--- src/rtl/divisor_secuencial_8_4_if.sv ---
// Start/done bundle for divisor_secuencial_8_4; the master issues divisions, the slave is the divider.
// Handshake: Inicio is honoured only while Ocupado=0; Listo pulses for one cycle when the
// results are valid, and they stay valid until the next accepted Inicio completes.
interface divisor_secuencial_8_4_if #(
    parameter int ANCHO_DIVIDENDO = 8,
    parameter int ANCHO_DIVISOR   = 4
);
    logic                       Inicio;
    logic [ANCHO_DIVIDENDO-1:0] Dividendo;
    logic [ANCHO_DIVISOR-1:0]   Divisor;
    logic [ANCHO_DIVIDENDO-1:0] Cociente;
    logic [ANCHO_DIVISOR-1:0]   Residuo;
    logic                       Ocupado;
    logic                       Listo;
    logic                       ErrorDiv0;
    logic                       ChequeoOk;

    modport master (
        output Inicio, Dividendo, Divisor,
        input  Cociente, Residuo, Ocupado, Listo, ErrorDiv0, ChequeoOk
    );

    modport slave (
        input  Inicio, Dividendo, Divisor,
        output Cociente, Residuo, Ocupado, Listo, ErrorDiv0, ChequeoOk
    );
endinterface

--- src/rtl/divisor_secuencial_8_4.sv ---
// Sequential restoring divider, one quotient bit per clock.
// Optional macro DIVISOR_AUTOCHEQUEO_EN adds a Cociente*Divisor+Residuo round-trip check.
module divisor_secuencial_8_4 #(
    parameter int ANCHO_DIVIDENDO = 8,
    parameter int ANCHO_DIVISOR   = 4
) (
    input  logic                    Reloj,
    input  logic                    Reinicio_n,
    divisor_secuencial_8_4_if.slave bus,
    output logic [1:0]              estado
);
    localparam int AC = $clog2(ANCHO_DIVIDENDO + 1);
    localparam int AD = ANCHO_DIVIDENDO;
    localparam int AS = ANCHO_DIVISOR;

    typedef enum logic [1:0] {
        REPOSO = 2'd0,
        DIVIDE = 2'd1,
        FIN    = 2'd2
    } estado_t;

    estado_t estado_q, estado_d;
    logic    cargar, cargar_cero, iterar, terminar;

    logic [AD-1:0] cociente_sr;
    logic [AS-1:0] divisor_q;
    logic [AS:0]   parcial;
    logic [AC-1:0] contador;
    logic          div_cero;

    logic [AS:0]   desplazado;
    logic [AS+1:0] resta;
    logic          prestamo;

    always_ff @(posedge Reloj or negedge Reinicio_n) begin
        if (!Reinicio_n) begin
            estado_q <= REPOSO;
        end else begin
            estado_q <= estado_d;
        end
    end

    always_comb begin
        estado_d    = estado_q;
        cargar      = 1'b0;
        cargar_cero = 1'b0;
        iterar      = 1'b0;
        terminar    = 1'b0;
        unique case (estado_q)
            REPOSO: begin
                if (bus.Inicio) begin
                    if (bus.Divisor != '0) begin
                        cargar   = 1'b1;
                        estado_d = DIVIDE;
                    end else begin
                        cargar_cero = 1'b1;
                        estado_d    = FIN;
                    end
                end
            end
            DIVIDE: begin
                iterar = 1'b1;
                if (contador == AC'(1)) begin
                    estado_d = FIN;
                end
            end
            FIN: begin
                terminar = 1'b1;
                estado_d = REPOSO;
            end
            default: estado_d = REPOSO;
        endcase
    end

    // The partial remainder stays below the divisor, so after the shift it fits in AS+1 bits.
    assign desplazado = {parcial[AS-1:0], cociente_sr[AD-1]};
    assign resta      = {1'b0, desplazado} - {2'b00, divisor_q};
    assign prestamo   = resta[AS+1];

    always_ff @(posedge Reloj or negedge Reinicio_n) begin
        if (!Reinicio_n) begin
            cociente_sr <= '0;
            divisor_q   <= '0;
            parcial     <= '0;
            contador    <= '0;
            div_cero    <= 1'b0;
        end else if (cargar) begin
            cociente_sr <= bus.Dividendo;
            divisor_q   <= bus.Divisor;
            parcial     <= '0;
            contador    <= AC'(AD);
            div_cero    <= 1'b0;
        end else if (cargar_cero) begin
            div_cero <= 1'b1;
        end else if (iterar) begin
            contador <= contador - AC'(1);
            if (prestamo) begin
                parcial     <= desplazado;
                cociente_sr <= {cociente_sr[AD-2:0], 1'b0};
            end else begin
                parcial     <= resta[AS:0];
                cociente_sr <= {cociente_sr[AD-2:0], 1'b1};
            end
        end
    end

    always_ff @(posedge Reloj or negedge Reinicio_n) begin
        if (!Reinicio_n) begin
            bus.Cociente  <= '0;
            bus.Residuo   <= '0;
            bus.Listo     <= 1'b0;
            bus.ErrorDiv0 <= 1'b0;
        end else begin
            bus.Listo <= terminar;
            if (cargar) begin
                bus.ErrorDiv0 <= 1'b0;
            end
            if (terminar) begin
                bus.Cociente  <= div_cero ? '1 : cociente_sr;
                bus.Residuo   <= div_cero ? '0 : parcial[AS-1:0];
                bus.ErrorDiv0 <= div_cero;
            end
        end
    end

`ifdef DIVISOR_AUTOCHEQUEO_EN
    localparam int AP = AD + AS;

    logic [AD-1:0] dividendo_cap;
    logic [AP-1:0] reconstruido;
    logic          chequeo_q;

    assign reconstruido = AP'(cociente_sr) * AP'(divisor_q) + AP'(parcial[AS-1:0]);

    always_ff @(posedge Reloj or negedge Reinicio_n) begin
        if (!Reinicio_n) begin
            dividendo_cap <= '0;
            chequeo_q     <= 1'b1;
        end else begin
            if (cargar) begin
                dividendo_cap <= bus.Dividendo;
            end
            if (terminar) begin
                chequeo_q <= div_cero | (reconstruido == AP'(dividendo_cap));
            end
        end
    end

    assign bus.ChequeoOk = chequeo_q;
`else
    assign bus.ChequeoOk = 1'b1;
`endif

    assign bus.Ocupado = (estado_q != REPOSO);
    assign estado      = estado_q;
endmodule

--- src/flat_wrapper.sv ---
// flat-port wrapper written by rule: the top's interface ports become plain ports
module divisor_secuencial_8_4_flat 
#(
    parameter int ANCHO_DIVIDENDO = 8,
    parameter int ANCHO_DIVISOR   = 4
)
  (Reloj, Reinicio_n, estado, bus_Inicio, bus_Dividendo, bus_Divisor, bus_Cociente, bus_Residuo, bus_Ocupado, bus_Listo, bus_ErrorDiv0, bus_ChequeoOk);
  divisor_secuencial_8_4_if #(.ANCHO_DIVIDENDO(ANCHO_DIVIDENDO), .ANCHO_DIVISOR(ANCHO_DIVISOR)) bus_i ();
  input  logic Reloj;
  input  logic Reinicio_n;
  output logic [1:0] estado;
  input wire logic [$bits(bus_i.Inicio)-1:0] bus_Inicio;
  input wire logic [$bits(bus_i.Dividendo)-1:0] bus_Dividendo;
  input wire logic [$bits(bus_i.Divisor)-1:0] bus_Divisor;
  output wire logic [$bits(bus_i.Cociente)-1:0] bus_Cociente;
  output wire logic [$bits(bus_i.Residuo)-1:0] bus_Residuo;
  output wire logic [$bits(bus_i.Ocupado)-1:0] bus_Ocupado;
  output wire logic [$bits(bus_i.Listo)-1:0] bus_Listo;
  output wire logic [$bits(bus_i.ErrorDiv0)-1:0] bus_ErrorDiv0;
  output wire logic [$bits(bus_i.ChequeoOk)-1:0] bus_ChequeoOk;
  assign bus_i.Inicio = bus_Inicio;
  assign bus_i.Dividendo = bus_Dividendo;
  assign bus_i.Divisor = bus_Divisor;
  assign bus_Cociente = bus_i.Cociente;
  assign bus_Residuo = bus_i.Residuo;
  assign bus_Ocupado = bus_i.Ocupado;
  assign bus_Listo = bus_i.Listo;
  assign bus_ErrorDiv0 = bus_i.ErrorDiv0;
  assign bus_ChequeoOk = bus_i.ChequeoOk;
  divisor_secuencial_8_4 #(.ANCHO_DIVIDENDO(ANCHO_DIVIDENDO), .ANCHO_DIVISOR(ANCHO_DIVISOR)) u_core (.Reloj(Reloj), .Reinicio_n(Reinicio_n), .bus(bus_i), .estado(estado));
endmodule
--- config.mk ---
export PLATFORM = asap7
export DESIGN_NAME = divisor_secuencial_8_4_flat
export DESIGN_NICKNAME = d
export VERILOG_FILES = /design/src/rtl/divisor_secuencial_8_4_if.sv /design/src/rtl/divisor_secuencial_8_4.sv /design/src/flat_wrapper.sv
export SDC_FILE = /design/constraint.sdc
export NUM_CORES = 1
export LEC_CHECK = 0
export BUFFER_PORTS_ARGS = -buffer_cell BUFx4_ASAP7_75t_R
export CORE_MARGIN = 2
export CORE_UTILIZATION = 57
export CORNER = TC
export CTS_CLUSTER_SIZE = 16
export DETAILED_ROUTE_END_ITERATION = 6
export GPL_ROUTABILITY_DRIVEN = 0
export PLACE_DENSITY = 0.81
export SYNTH_ARGS = -nofsm -noshare
export SYNTH_HDL_FRONTEND = slang
export SYNTH_SLANG_ARGS = --single-unit
--- constraint.sdc ---
# times in ps, capacitances in fF
create_clock -name Reloj -period 340 [get_ports Reloj]
set_input_delay 17 -clock Reloj [delete_from_list [all_inputs] [get_ports Reloj]]
set_output_delay 17 -clock Reloj [all_outputs]
set_load 2 [all_outputs]
* Word level (Yosys, flattened, before mapping)
Cells that the tools add are included.
** Word-level totals
- Word-level logic and storage cells :: 55
- Output and inout port bits :: 18
- Register bits :: 37
** Operators by class
- Eq/ne operators :: 6
- Reductions and logical operators :: 8
- Multiplexer cells :: 29
- $add $sub $neg :: 2
** Operators with widths (count)
- $mux 4 :: 8
- $mux 8 :: 4
- $mux 1 :: 13
- $reduce_bool 2->1 :: 4
- $mux 2 :: 3
- $sub 5x4->6 :: 1
- $eq 4x1->1 const B :: 1
- $ne 2x1->1 const B :: 2
- $pmux 2 s2 :: 1
- $reduce_and 2->1 :: 2
- $reduce_bool 4->1 :: 1
- $sub 4x1->4 const B :: 1
- $eq 2x1->1 const B :: 1
- $eq 2x2->1 const B :: 1
- $logic_not 2->1 :: 1
- $ne 2x2->1 const B :: 1

* Logic depth before layout (Yosys ltp)
Gate-level depths: netlist (run 1).
- Word-level depth :: 6
- Mapped depth :: 7
- Depth with buffers taken out :: 7

* Worst setup path before layout (run 1)
No wires, ideal clock.
- Path type :: flip-flop to flip-flop
- From :: register u_core.divisor_q[3]
- To :: register u_core.parcial[0]
- Buffers on the path :: 0
- Period minus slack after synthesis :: 255.1 ps
- Stages on the path, launching flop included :: 7
- Data arrival time :: 228.5 ps
- Slack :: 84.9 ps
- Cells stage by stage :: DFFASRHQNx1 > INVx3 > OA211x2 > OA211x2 > OR3x1 > XNOR2x2 > OAI21x1
** Between the ends
- Cells in the longest elaborated chain, start to end :: 5
** Ends and longest elaborated chain
- from (decl) :: RTL line divisor_secuencial_8_4.sv:26 : logic [AS-1:0] divisor_q;
- from (signal assigned) :: RTL line divisor_secuencial_8_4.sv:89 : divisor_q <= bus.Divisor;
- $sub 5x4->6 :: RTL line divisor_secuencial_8_4.sv:77 : assign resta = {1'b0, desplazado} - {2'b00, divisor_q};
- $mux 4 :: RTL line divisor_secuencial_8_4.sv:97 : if (prestamo) begin
- $mux 4 :: RTL line divisor_secuencial_8_4.sv:95 : end else if (iterar) begin
- $mux 4 :: RTL line divisor_secuencial_8_4.sv:93 : end else if (cargar_cero) begin
- $mux 4 :: RTL line divisor_secuencial_8_4.sv:87 : end else if (cargar) begin
- to (signal assigned) :: RTL line divisor_secuencial_8_4.sv:98 : parcial <= desplazado;
- to (signal assigned) :: RTL line divisor_secuencial_8_4.sv:101 : parcial <= resta[AS:0];
- to (decl) :: RTL line divisor_secuencial_8_4.sv:27 : logic [AS:0] parcial;
No other way between the ends. The select of a mux whose other input is x is not followed.
A chain may end at the register's enable or synchronous reset.

* Worst setup path after layout (run 1)
- From :: register u_core.estado_q[0] (netlist: u_core.estado[0])
- To :: register u_core.cociente_sr[0]
** Between the ends
- Cells in the longest elaborated chain, start to end :: 4
- Elaborated cells on any way between the ends :: 9
- Classes of those cells :: eq/ne: 2; mux: 4; reduce/logical: 3
** Ends and longest elaborated chain
- from (decl) :: RTL line divisor_secuencial_8_4.sv:22 : estado_t estado_q, estado_d;
- from (signal assigned) :: RTL line divisor_secuencial_8_4.sv:39 : estado_q <= estado_d;
- $logic_not 2->1 / $eq 2x1->1 (equally long branches) :: RTL line divisor_secuencial_8_4.sv:49 : unique case (estado_q)
- $mux 1 :: RTL line divisor_secuencial_8_4.sv:49
- $ne 2x1->1 (no line) / $reduce_bool 2->1 (equally long branches)
- $reduce_and 2->1 (no line)
- to (signal assigned) :: RTL line divisor_secuencial_8_4.sv:88 : cociente_sr <= bus.Dividendo;
- to (signal assigned) :: RTL line divisor_secuencial_8_4.sv:99 : cociente_sr <= {cociente_sr[AD-2:0], 1'b0};
- to (signal assigned) :: RTL line divisor_secuencial_8_4.sv:102 : cociente_sr <= {cociente_sr[AD-2:0], 1'b1};
- to (decl) :: RTL line divisor_secuencial_8_4.sv:25 : logic [AD-1:0] cociente_sr;
Parallel ways exist; a longest one is shown, timed or not.

==> results of run 1 <==
cells by family (layout without fill, tap and decap cells):
logic type / count (synthesis) / after routing
AOI/OAI and AO/OA: 52 / 52
adders and majority gates: 1 / 1
DFF: 37 / 37
xor gates and xnor gates: 6 / 6
and+or+nand+nor: 47 / 47
other: 1 / 38
buffers and inverters: 46 / 85
final cells by class:
| class | instances | area share (%) |
|---|---|---|
| Timing Repair Buffer | 42 | 11.8 |
| Tap cell | 50 | 4.25 |
| Clock buffer | 7 | 1.79 |
| Tie cell | 38 | 4.85 |
| Multi-Input combinational cell | 106 | 31.7 |
| Sequential cell | 37 | 40.9 |
| Inverter | 36 | 4.76 |
metal layers:
metal	up-vias	global-route usage [%]	share of wire, %
M7	-	0	0
M4	19	2.18	9.9
M3	124	10.6	48
M2	1089	11.5	38
M6	0	0	0
M5	0	1.76	3.9
M1	746	-	-
cells in the mapped netlist (all sizes together):
cell,number,share of area (%)
AND3,9,2.9
TIEHI,1,0.16
AO32,9,3.8
AND4,5,2.0
NAND2,4,1.3
AOI21,3,1.3
OAI22,1,0.53
OR4,1,0.37
OR3,15,4.8
DFFASRHQN,37,51
AND2,3,0.96
OA21,10,3.7
XNOR2,4,2.4
OA211,4,1.7
OAI21,4,1.7
AO221,1,0.53
FA,1,0.75
OR2,3,0.96
NOR2,7,2.2
INV,36,6.0
AO22,1,0.48
XOR2,2,1.2
AO21,19,6.1
BUF,10,2.8
report_power, final:
group	switching, uW	leakage, uW	internal, uW
combinational	190	0.0161	204
clock	39.2	0.000648	27.7
sequential	41.5	0.00636	206
path summary, 6_finish.rpt:
path	start	end	slack, ps	cells after the start
max	u_core.estado[0]	u_core.cociente_sr[0]	71	6
min reg2reg	u_core.bus.Residuo[2]	u_core.bus.Residuo[2]	69	2
min in group asynchronous	Reinicio_n	u_core.bus.Listo	28	3
max in group asynchronous	Reinicio_n	u_core.bus.Cociente[7]	277	3
min	bus_Dividendo[1]	u_core.cociente_sr[1]	4	3
max reg2reg	u_core.estado[0]	u_core.cociente_sr[0]	71	6
cell usage in the layout, fill, tap and decap left out:
cell type / instances
AND2x2: 3
AND3x1: 9
AND4x1: 2
AND4x2: 3
AO21x1: 19
AO221x1: 1
AO22x1: 1
AO32x1: 9
AOI21x1: 3
BUFx2: 12
BUFx3: 5
BUFx4: 31
BUFx8: 1
DFFASRHQNx1: 37
FAx1: 1
INVx1: 33
INVx2: 2
INVx3: 1
NAND2x1: 4
NOR2x1: 7
OA211x2: 4
OA21x2: 10
OAI21x1: 4
OAI22x1: 1
OR2x2: 3
OR3x1: 15
OR4x1: 1
TIEHIx1: 38
XNOR2x1: 1
XNOR2x2: 3
XOR2x2: 2
state kept, by name, summed over array words and instances, names as in the netlist:
name	count
u_core.estado	2
u_core.bus.Cociente	8
u_core.divisor_q	4
u_core.parcial	4
u_core.cociente_sr	8
u_core.div_cero	1
u_core.contador	4
u_core.bus.ErrorDiv0	1
u_core.bus.Residuo	4
u_core.bus.Listo	1
worst max-delay path: cells and delay by family, from the launching register on:
kind / cells / cell delay (ps)
flops: 1 / 64
simple gates: 3 / 113
compound gates: 2 / 65
buf+inv: 1 / 26
metrics by stage:
stage / utilization, % / hold WS (ps) / total power, uW / std cells
finish: 74.1 / 4.49 / 709 / 316
global route: 74.1 / 1.07 / 738 / 316
CTS: 74.1 / 2.68 / 711 / 316
detailed placement: 71.8 / 37.9 / 645 / 303
global placement: 71.8 / 37.6 / 641 / 303
floorplan: - / -4.16 / 567 / 227
what timing repair did:
action	CTS	global route
endpoints found under the hold margin	42	0
hold buffers	6	0
endpoints found under the setup margin	0	0
==> summary.txt, run 1 <==
maximum clock path buffer count: 2
pre-CTS WS: 69.3 ps
xor-xnor portion of the synthesized cell area: 3.57%
final worst slack: 71.5 ps
Crit path arrival time: 320 ps
post-synthesis sequential area ratio: 51.3%
setup_tns: 0 ps
CTS Sinks: 37
worst slew pin tran: 158 ps
minimum clock period: 269 ps
Finished Cell Area: 34.3 sq um
Pins Over Slew Limit: 0
number of global-route vias before repair: 1807
Pre-antenna DRT Iters: 2
die height: 10.9 microns
WL M3: 250 microns
M4 WL: 51 microns
# DRC: 0
I/O Buffers: 31
CTS Buf Count: 5
TritonCTS clock tree: done
endpoints failing hold: 0
period utilisation layout: 79.0%
Power Dens Cells: 20700 nW/um^2
synthesized area per cell: 0.144 sq um
GRT Resource Usage Total: 5.35%
largest net degree at the start of global routing: 38
RSZ-0062 raised after global routing: no
adder-cell share of the synthesized area: 0.747%
Max Fanout on Critical Path: 12
Fill cells: 265
drt total wl: 517 microns
CP peak stage delay: 64 ps
I/O pins: 33
clk slew on worst S/H paths: 32 ps
Slew HR: 50.6%
die width: 10.9 microns
status: finished clean
DR iter-0 viols: 67
CP Class: reg -> reg
Yosys reg bits: 37
compound-gate portion of the synthesized area: 19.9%
Area Overhead vs Synth: 25.4%
largest family of logic cells by synthesized area: compound AO/OA/AOI/OAI gates
root buffer cell: BUFx2
layout cell share with drive strength beyond 1: 30.1%
Seq. cell area: 14.0 sq um
area share of and/or/nand/nor cells after synthesis: 15.5%
WP data required: 392 ps
Net count, final: 282
Vias: 1978
Synth cell types: 29
CP max-delay cell: DFFASRHQNx1
global-route wire length before repair: 848 microns
Post-DP HPWL: 396 microns
# rows: 25
antenna cells: 0
number of post-CTS setup repair buffers: 0
Via density: 6.26
VDD IR max: 4.36 mV
maxcap violations: 0
crit start category: register
DP Area: 33.2 sq um
remaining antenna violation count: 0
DR WL/cell: 1.64 microns
Leakage Power: 0.0231 uW
CP Capture Type: register
DRT M2 WL: 194 microns
hold crit path type: in -> reg
PostCTS Resize Cnt: 0
Core Area: 46.3 sq um
post-synthesis cell area: 27.3 sq um
CP cell instances: BUFx3 > AND3x1 > AND2x2 > NOR2x1 > AO32x1 > AO21x1
Setup Skew: 4.18 ps
FMAX: 3.72 GHz
synth warn: 1
Post-Synthesis Cells: 190
die area: 119 sq um
H-tree levels: 2
area of the multi-input gates: 10.9 sq um
Final setup viols: 0
Worst-Skew Late Latency: 52 ps
initial core utilization: 59.1%
total gr overflow: 0
No activity file was read; power rests on OpenSTA's default activity.
==> run 2, diff against run 1 <==
==> constraint.sdc (replaced) <==
# times in ps, capacitances in fF
create_clock -name Reloj -period 270 [get_ports Reloj]
set_input_delay 13.5 -clock Reloj [delete_from_list [all_inputs] [get_ports Reloj]]
set_output_delay 13.5 -clock Reloj [all_outputs]
set_load 2 [all_outputs]
==> run 2 against run 1 <==
Compared with the run above:
- design area rose by 6.0%
- non-clock buffer count rose by 22
- sequential share of layout area decreased by 2.3 points
- clock skew up 1.5 ps
- worst hold slack better by 0.55 ps
- critical path type unchanged
- highest routed layer unchanged
==> summary.txt, run 2 (same netlist as run 1, synthesis figures left out) <==
Finished Cell Area: 36.3 sq um (+6.0%)
antenna cells: 0 (unchanged)
TritonCTS clock tree: done
Pins Over Slew Limit: 0 (unchanged)
largest net degree at the start of global routing: 38 (unchanged)
most frequent cells in the layout: 38 x TIEHIx1, 37 x DFFASRHQNx1, 33 x INVx1, 31 x BUFx4, 23 x BUFx2
WP data required: 305 ps (-87 ps)
maximum clock path buffer count: 2 (unchanged)
min-delay src: bus_Inicio
Crit path arrival time: 291 ps (-30 ps)
DR WL/cell: 1.52 microns (-7.1%)
minimum clock period: 256 ps (-12.5 ps)
drt total wl: 515 microns (-0.39%)
maxcap violations: 0 (unchanged)
CTS Sinks: 37 (unchanged)
WL M3: 259 microns (+3.6%)
status: finished clean
H-tree levels: 2 (unchanged)
VDD IR max: 5.28 mV (+21%)
pre-CTS WS: 15.4 ps (-53.9 ps)
FMAX: 3.91 GHz (+4.9%)
Via density: 5.93 (-5.3%)
Power Dens Cells: 26100 nW/um^2 (+26%)
final worst slack: 14.0 ps (-57.5 ps)
CP cell instances: OA211x2 > OA211x2 > OR3x1 > XNOR2x2 > OAI21x1
CP Capture Type: register
Hold Path End: u_core.div_cero
Slew HR: 51.2% (+0.56 points)
number of global-route vias before repair: 1826 (+1.1%)
DR iter-0 viols: 21 (-69%)
die height: 10.9 microns (unchanged)
hold crit path type: in -> reg
worst r2r dst: u_core.parcial[0]
worst slew pin tran: 156 ps (-1.80 ps)
layout cell share with drive strength beyond 1: 35.6% (+5.6 points)
Final setup viols: 0 (unchanged)
I/O Buffers: 31 (unchanged)
die area: 119 sq um (unchanged)
Core Area: 46.3 sq um (unchanged)
global-route wire length before repair: 857 microns (+1.1%)
CP Class: reg -> reg
DP Area: 34.2 sq um (+2.8%)
DRT M2 WL: 182 microns (-6.2%)
biggest regs: u_core.bus.Cociente: 8 flops, u_core.cociente_sr: 8 flops
Max Fanout on Critical Path: 6 (-6)
initial core utilization: 59.1% (unchanged)
most frequent CP cell: OA211x2
area of the multi-input gates: 10.9 sq um (unchanged)
Post-DP HPWL: 393 microns (-0.91%)
Setup Skew: 5.66 ps (+1.48 ps)
endpoints failing hold: 0 (unchanged)
RSZ-0062 raised after global routing: no
Fill cells: 233 (-12%)
root buffer cell: BUFx2
Worst Hold Depth: 4 (+1)
GRT Resource Usage Total: 5.43% (+0.088 points)
Worst-Skew Late Latency: 55 ps (+3 ps)
PostCTS Resize Cnt: 0 (unchanged)
CP bufs+invs: 0 (-1)
I/O pins: 33 (unchanged)
die width: 10.9 microns (unchanged)
CTS Buf Count: 5 (unchanged)
commonest non-fill, non-tap cell in the layout: TIEHIx1
R2R Setup Slk: 14 ps (-58 ps)
total gr overflow: 0 (unchanged)
Reg-to-Reg Start: u_core.parcial[3]
remaining antenna violation count: 0 (unchanged)
M4 WL: 60 microns (+18%)
setup_tns: 0 ps (unchanged)
Seq. cell area: 14.0 sq um (unchanged)
Leakage Power: 0.0256 uW (+11%)
Area Overhead vs Synth: 33.0%
CP max-delay cell: DFFASRHQNx1
top routing layer in use: M5
Total Power: 949 uW (+34%)
crit start category: register
Pre-antenna DRT Iters: 3 (+1)
WP depth: 5 (-1)
# DRC: 0 (unchanged)
largest delay contributor family on the critical path: compound AO/OA/AOI/OAI gates
CP peak stage delay: 80 ps (+16 ps)
# rows: 25 (unchanged)
worst r2r path cells: 5 (-1)
clk slew on worst S/H paths: 34 ps (+2 ps)
period utilisation layout: 94.8% (+16 points)
Net count, final: 304 (+7.8%)
Vias: 2009 (+1.6%)
[run 2: repair_timing]
| item | 4_1_cts | 5_1_grt |
|---|---|---|
| hold buffers | 16 | 2 |
| setup buffers | 0 | 0 |
| hold endpoints to repair | 48 | 2 |
[run 2: area by class of cell]
type | instances | area share, %
Sequential cell | 37 | 38.6
Multi-Input combinational cell | 106 | 29.9
Timing Repair Buffer | 64 | 16.1
Tie cell | 38 | 4.57
Inverter | 36 | 4.49
Tap cell | 50 | 4.01
Clock buffer | 7 | 2.13
Clock inverter | 1 | 0.241
[run 2: worst register-to-register path, stage by stage (launching register included)]
cell	delay [ps]
DFFASRHQNx1	80
OA211x2	50
OA211x2	37
OR3x1	32
XNOR2x2	27
OAI21x1	12
[run 2: report_power, final]
group | switching, uW | internal (uW) | total [uW]
registers | 43.5 | 259 | 303
clock network | 54.8 | 51.5 | 106
logic | 253 | 287 | 540
total | 351 | 598 | 949
[run 2: how the worst max path moves through the flow]
| stage | startpoint | to | slack [ps] |
|---|---|---|---|
| detailed placement | u_core.cociente_sr[7] | u_core.parcial[2] | 15 |
| global placement | u_core.cociente_sr[7] | u_core.parcial[2] | 17 |
| finish | u_core.parcial[3] | u_core.parcial[0] | 14 |
| floorplan | u_core.divisor_q[3] | u_core.parcial[0] | 15 |
| global route | u_core.cociente_sr[7] | u_core.parcial[2] | 7 |
| CTS | u_core.cociente_sr[7] | u_core.parcial[2] | 14 |
[run 2: per-layer routing]
layer / global-route usage [%] / vias to the layer above
M1: - / 791
M6: 0 / 0
M4: 2.61 / 21
M7: 0 / -
M2: 11.2 / 1079
M3: 11.2 / 118
M5: 1.46 / 0
[run 2: metrics by stage]
stage / hold slack, ps / utilization [%] / std cells
after floorplan: -7.66 / - / 227
after global placement: 33.8 / 73.8 / 313
after detailed placement: 33.8 / 73.8 / 313
after CTS: 0.00649 / 78.2 / 337
after global routing: 2.10 / 78.5 / 339
final: 5.04 / 78.5 / 339
==> run 3, diff against run 2 <==
--- a/config.mk
+++ b/config.mk
@@ -6,6 +6,7 @@
 export NUM_CORES = 1
 export LEC_CHECK = 0
 export BUFFER_PORTS_ARGS = -buffer_cell BUFx4_ASAP7_75t_R
+export CORE_ASPECT_RATIO = 1.75
 export CORE_MARGIN = 2
 export CORE_UTILIZATION = 57
 export CORNER = TC
==> run 3 against run 2 <==
Compared with the run above:
- first-iteration DRC count increased by 110%
- sequential share of layout area is 0.38 points lower
- sequential power hardly changed
- total power rose by 0.30%
- design area rose by 1.0%
- final cell count increased by 4.4%
- clock power barely moved
- setup slack worse by 11 ps
- clock-buffer cell count stayed put
- via count rose by 1.8%
- largest power group unchanged
- highest routed layer unchanged
==> summary.txt, run 3 (same netlist as run 1, synthesis figures left out) <==
Final setup viols: 0 (unchanged)
remaining antenna violation count: 0 (unchanged)
endpoints failing hold: 0 (unchanged)
die width: 9.24 microns (-15%)
Post-DP HPWL: 439 microns (+12%)
# rows: 33 (+32%)
hold crit path type: in -> reg
clk slew on worst S/H paths: 37 ps (+2 ps)
DR WL/cell: 1.60 microns (+5.2%)
Worst-Skew Late Latency: 53 ps (-2 ps)
maxcap violations: 0 (unchanged)
Power Dens Cells: 25900 nW/um^2 (-0.69%)
total gr overflow: 0 (unchanged)
Net count, final: 303 (-0.33%)
min-delay src: bus_Inicio
# DRC: 0 (unchanged)
minimum clock period: 267 ps (+11.1 ps)
WL M3: 324 microns (+25%)
DRT M2 WL: 171 microns (-6.0%)
period utilisation layout: 98.9% (+4.1 points)
FMAX: 3.74 GHz (-4.2%)
biggest regs: u_core.bus.Cociente: 8 flops, u_core.cociente_sr: 8 flops
I/O Buffers: 31 (unchanged)
worst slew pin tran: 162 ps (+5.73 ps)
Via density: 5.78 (-2.5%)
final hold slack: 6.96 ps (+1.92 ps)
root buffer cell: BUFx2
CTS Buf Count: 5 (unchanged)
most frequent cells in the layout: 38 x TIEHIx1, 37 x DFFASRHQNx1, 33 x INVx1, 31 x BUFx4, 23 x BUFx2
DR iter-0 viols: 44 (+110%)
I/O pins: 33 (unchanged)
setup_tns: 0 ps (unchanged)
Setup Skew: 5.01 ps (-0.647 ps)
H-tree levels: 2 (unchanged)
WP data required: 304 ps (about the same)
Slew HR: 49.4% (-1.8 points)
VDD IR max: 10.6 mV (+100%)
Reg-to-Reg Start: u_core.parcial[1]
antenna cells: 0 (unchanged)
PostCTS Resize Cnt: 0 (unchanged)
commonest non-fill, non-tap cell in the layout: TIEHIx1
die height: 13.2 microns (+20%)
Vias: 2045 (+1.8%)
Pre-antenna DRT Iters: 3 (unchanged)
global-route wire length before repair: 939 microns (+9.6%)
RSZ-0062 raised after global routing: no
CP Capture Type: register
R2R Setup Slk: 3 ps (-11 ps)
Pins Over Slew Limit: 0 (unchanged)
Max Fanout on Critical Path: 9 (+3)
Final Util: 80.3% (+1.8 points)
crit start category: register
Core Area: 45.7 sq um (-1.3%)
GRT Resource Usage Total: 5.81% (+0.38 points)
die area: 122 sq um (+1.8%)
Leakage Power: 0.0255 uW (-0.67%)
drt total wl: 566 microns (+9.9%)
initial core utilization: 59.8% (+0.75 points)
CTS Sinks: 37 (unchanged)
CP Class: reg -> reg
maximum clock path buffer count: 2 (unchanged)
status: finished clean
TritonCTS clock tree: done
Critical path origin: u_core.parcial[1]
number of global-route vias before repair: 2022 (+11%)
largest net degree at the start of global routing: 38 (unchanged)
Crit path arrival time: 302 ps (+11 ps)
M4 WL: 51 microns (-15%)
layout cell share with drive strength beyond 1: 35.4% (-0.22 points)
Area Overhead vs Synth: 34.3%
==> run 3: cell count changes in the layout (fill, tap and decap cells not counted) <==
cell | before | now
BUFx10 | 2 | 1
BUFx3 | 14 | 13
BUFx8 | 0 | 1
INVx4 | 1 | 0
INVx5 | 0 | 1
==> run 3: per-layer routing <==
layer,vias to the layer above,share of wire [%],global-route usage [%]
M7,-,0,0
M6,0,0,0
M5,0,3.2,1.66
M4,23,9.0,1.88
M3,117,57,13.9
M2,1116,30,10.3
M1,789,-,-
==> run 3: power breakdown <==
group / internal [uW] / switching (uW)
clock network: 49.1 / 55.4
logic: 285 / 259
registers: 259 / 44.3
total: 593 / 359
==> run 3: final cells by class <==
| type | count | area (sq um) |
|---|---|---|
| Fill cell | 221 | 9.00 |
| Timing Repair Buffer | 63 | 5.76 |
| Clock inverter | 1 | 0.102 |
| Multi-Input combinational cell | 106 | 10.9 |
| Sequential cell | 37 | 14.0 |
| Inverter | 36 | 1.63 |
| Clock buffer | 7 | 0.744 |
| Tap cell | 66 | 1.92 |
| Tie cell | 38 | 1.66 |
==> run 3: final timing paths <==
| kind | endpoint | cells after the start |
|---|---|---|
| max | u_core.parcial[0] | 5 |
| min | u_core.div_cero | 4 |
| max reg2reg | u_core.parcial[0] | 5 |
| min reg2reg | u_core.bus.ErrorDiv0 | 2 |
| max in group asynchronous | u_core.contador[0] | 3 |
| min in group asynchronous | u_core.bus.Residuo[2] | 3 |
==> run 3: worst max-delay path: stages (launching register included) <==
cell and delay (ps):
DFFASRHQNx1 91, OA211x2 46, OA211x2 38, OR3x1 34, XNOR2x2 28, OAI21x1 11
==> run 3: what timing repair did <==
action,CTS,global route
hold buffers,15,3
endpoints found under the setup margin,0,1
setup buffers,0,1
hold endpoints to repair,48,3
==> run 3: per-stage QoR <==
stage | instance area (sq um) | setup slack (ps) | power, uW | cells
floorplan | 29.0 | 14.9 | 714 | 227
global placement | 34.5 | 11.9 | 838 | 327
detailed placement | 34.5 | 6.66 | 845 | 327
CTS | 36.4 | 2.10 | 951 | 350
global route | 36.7 | 0.867 | 989 | 354
finish | 36.7 | 2.86 | 952 | 354
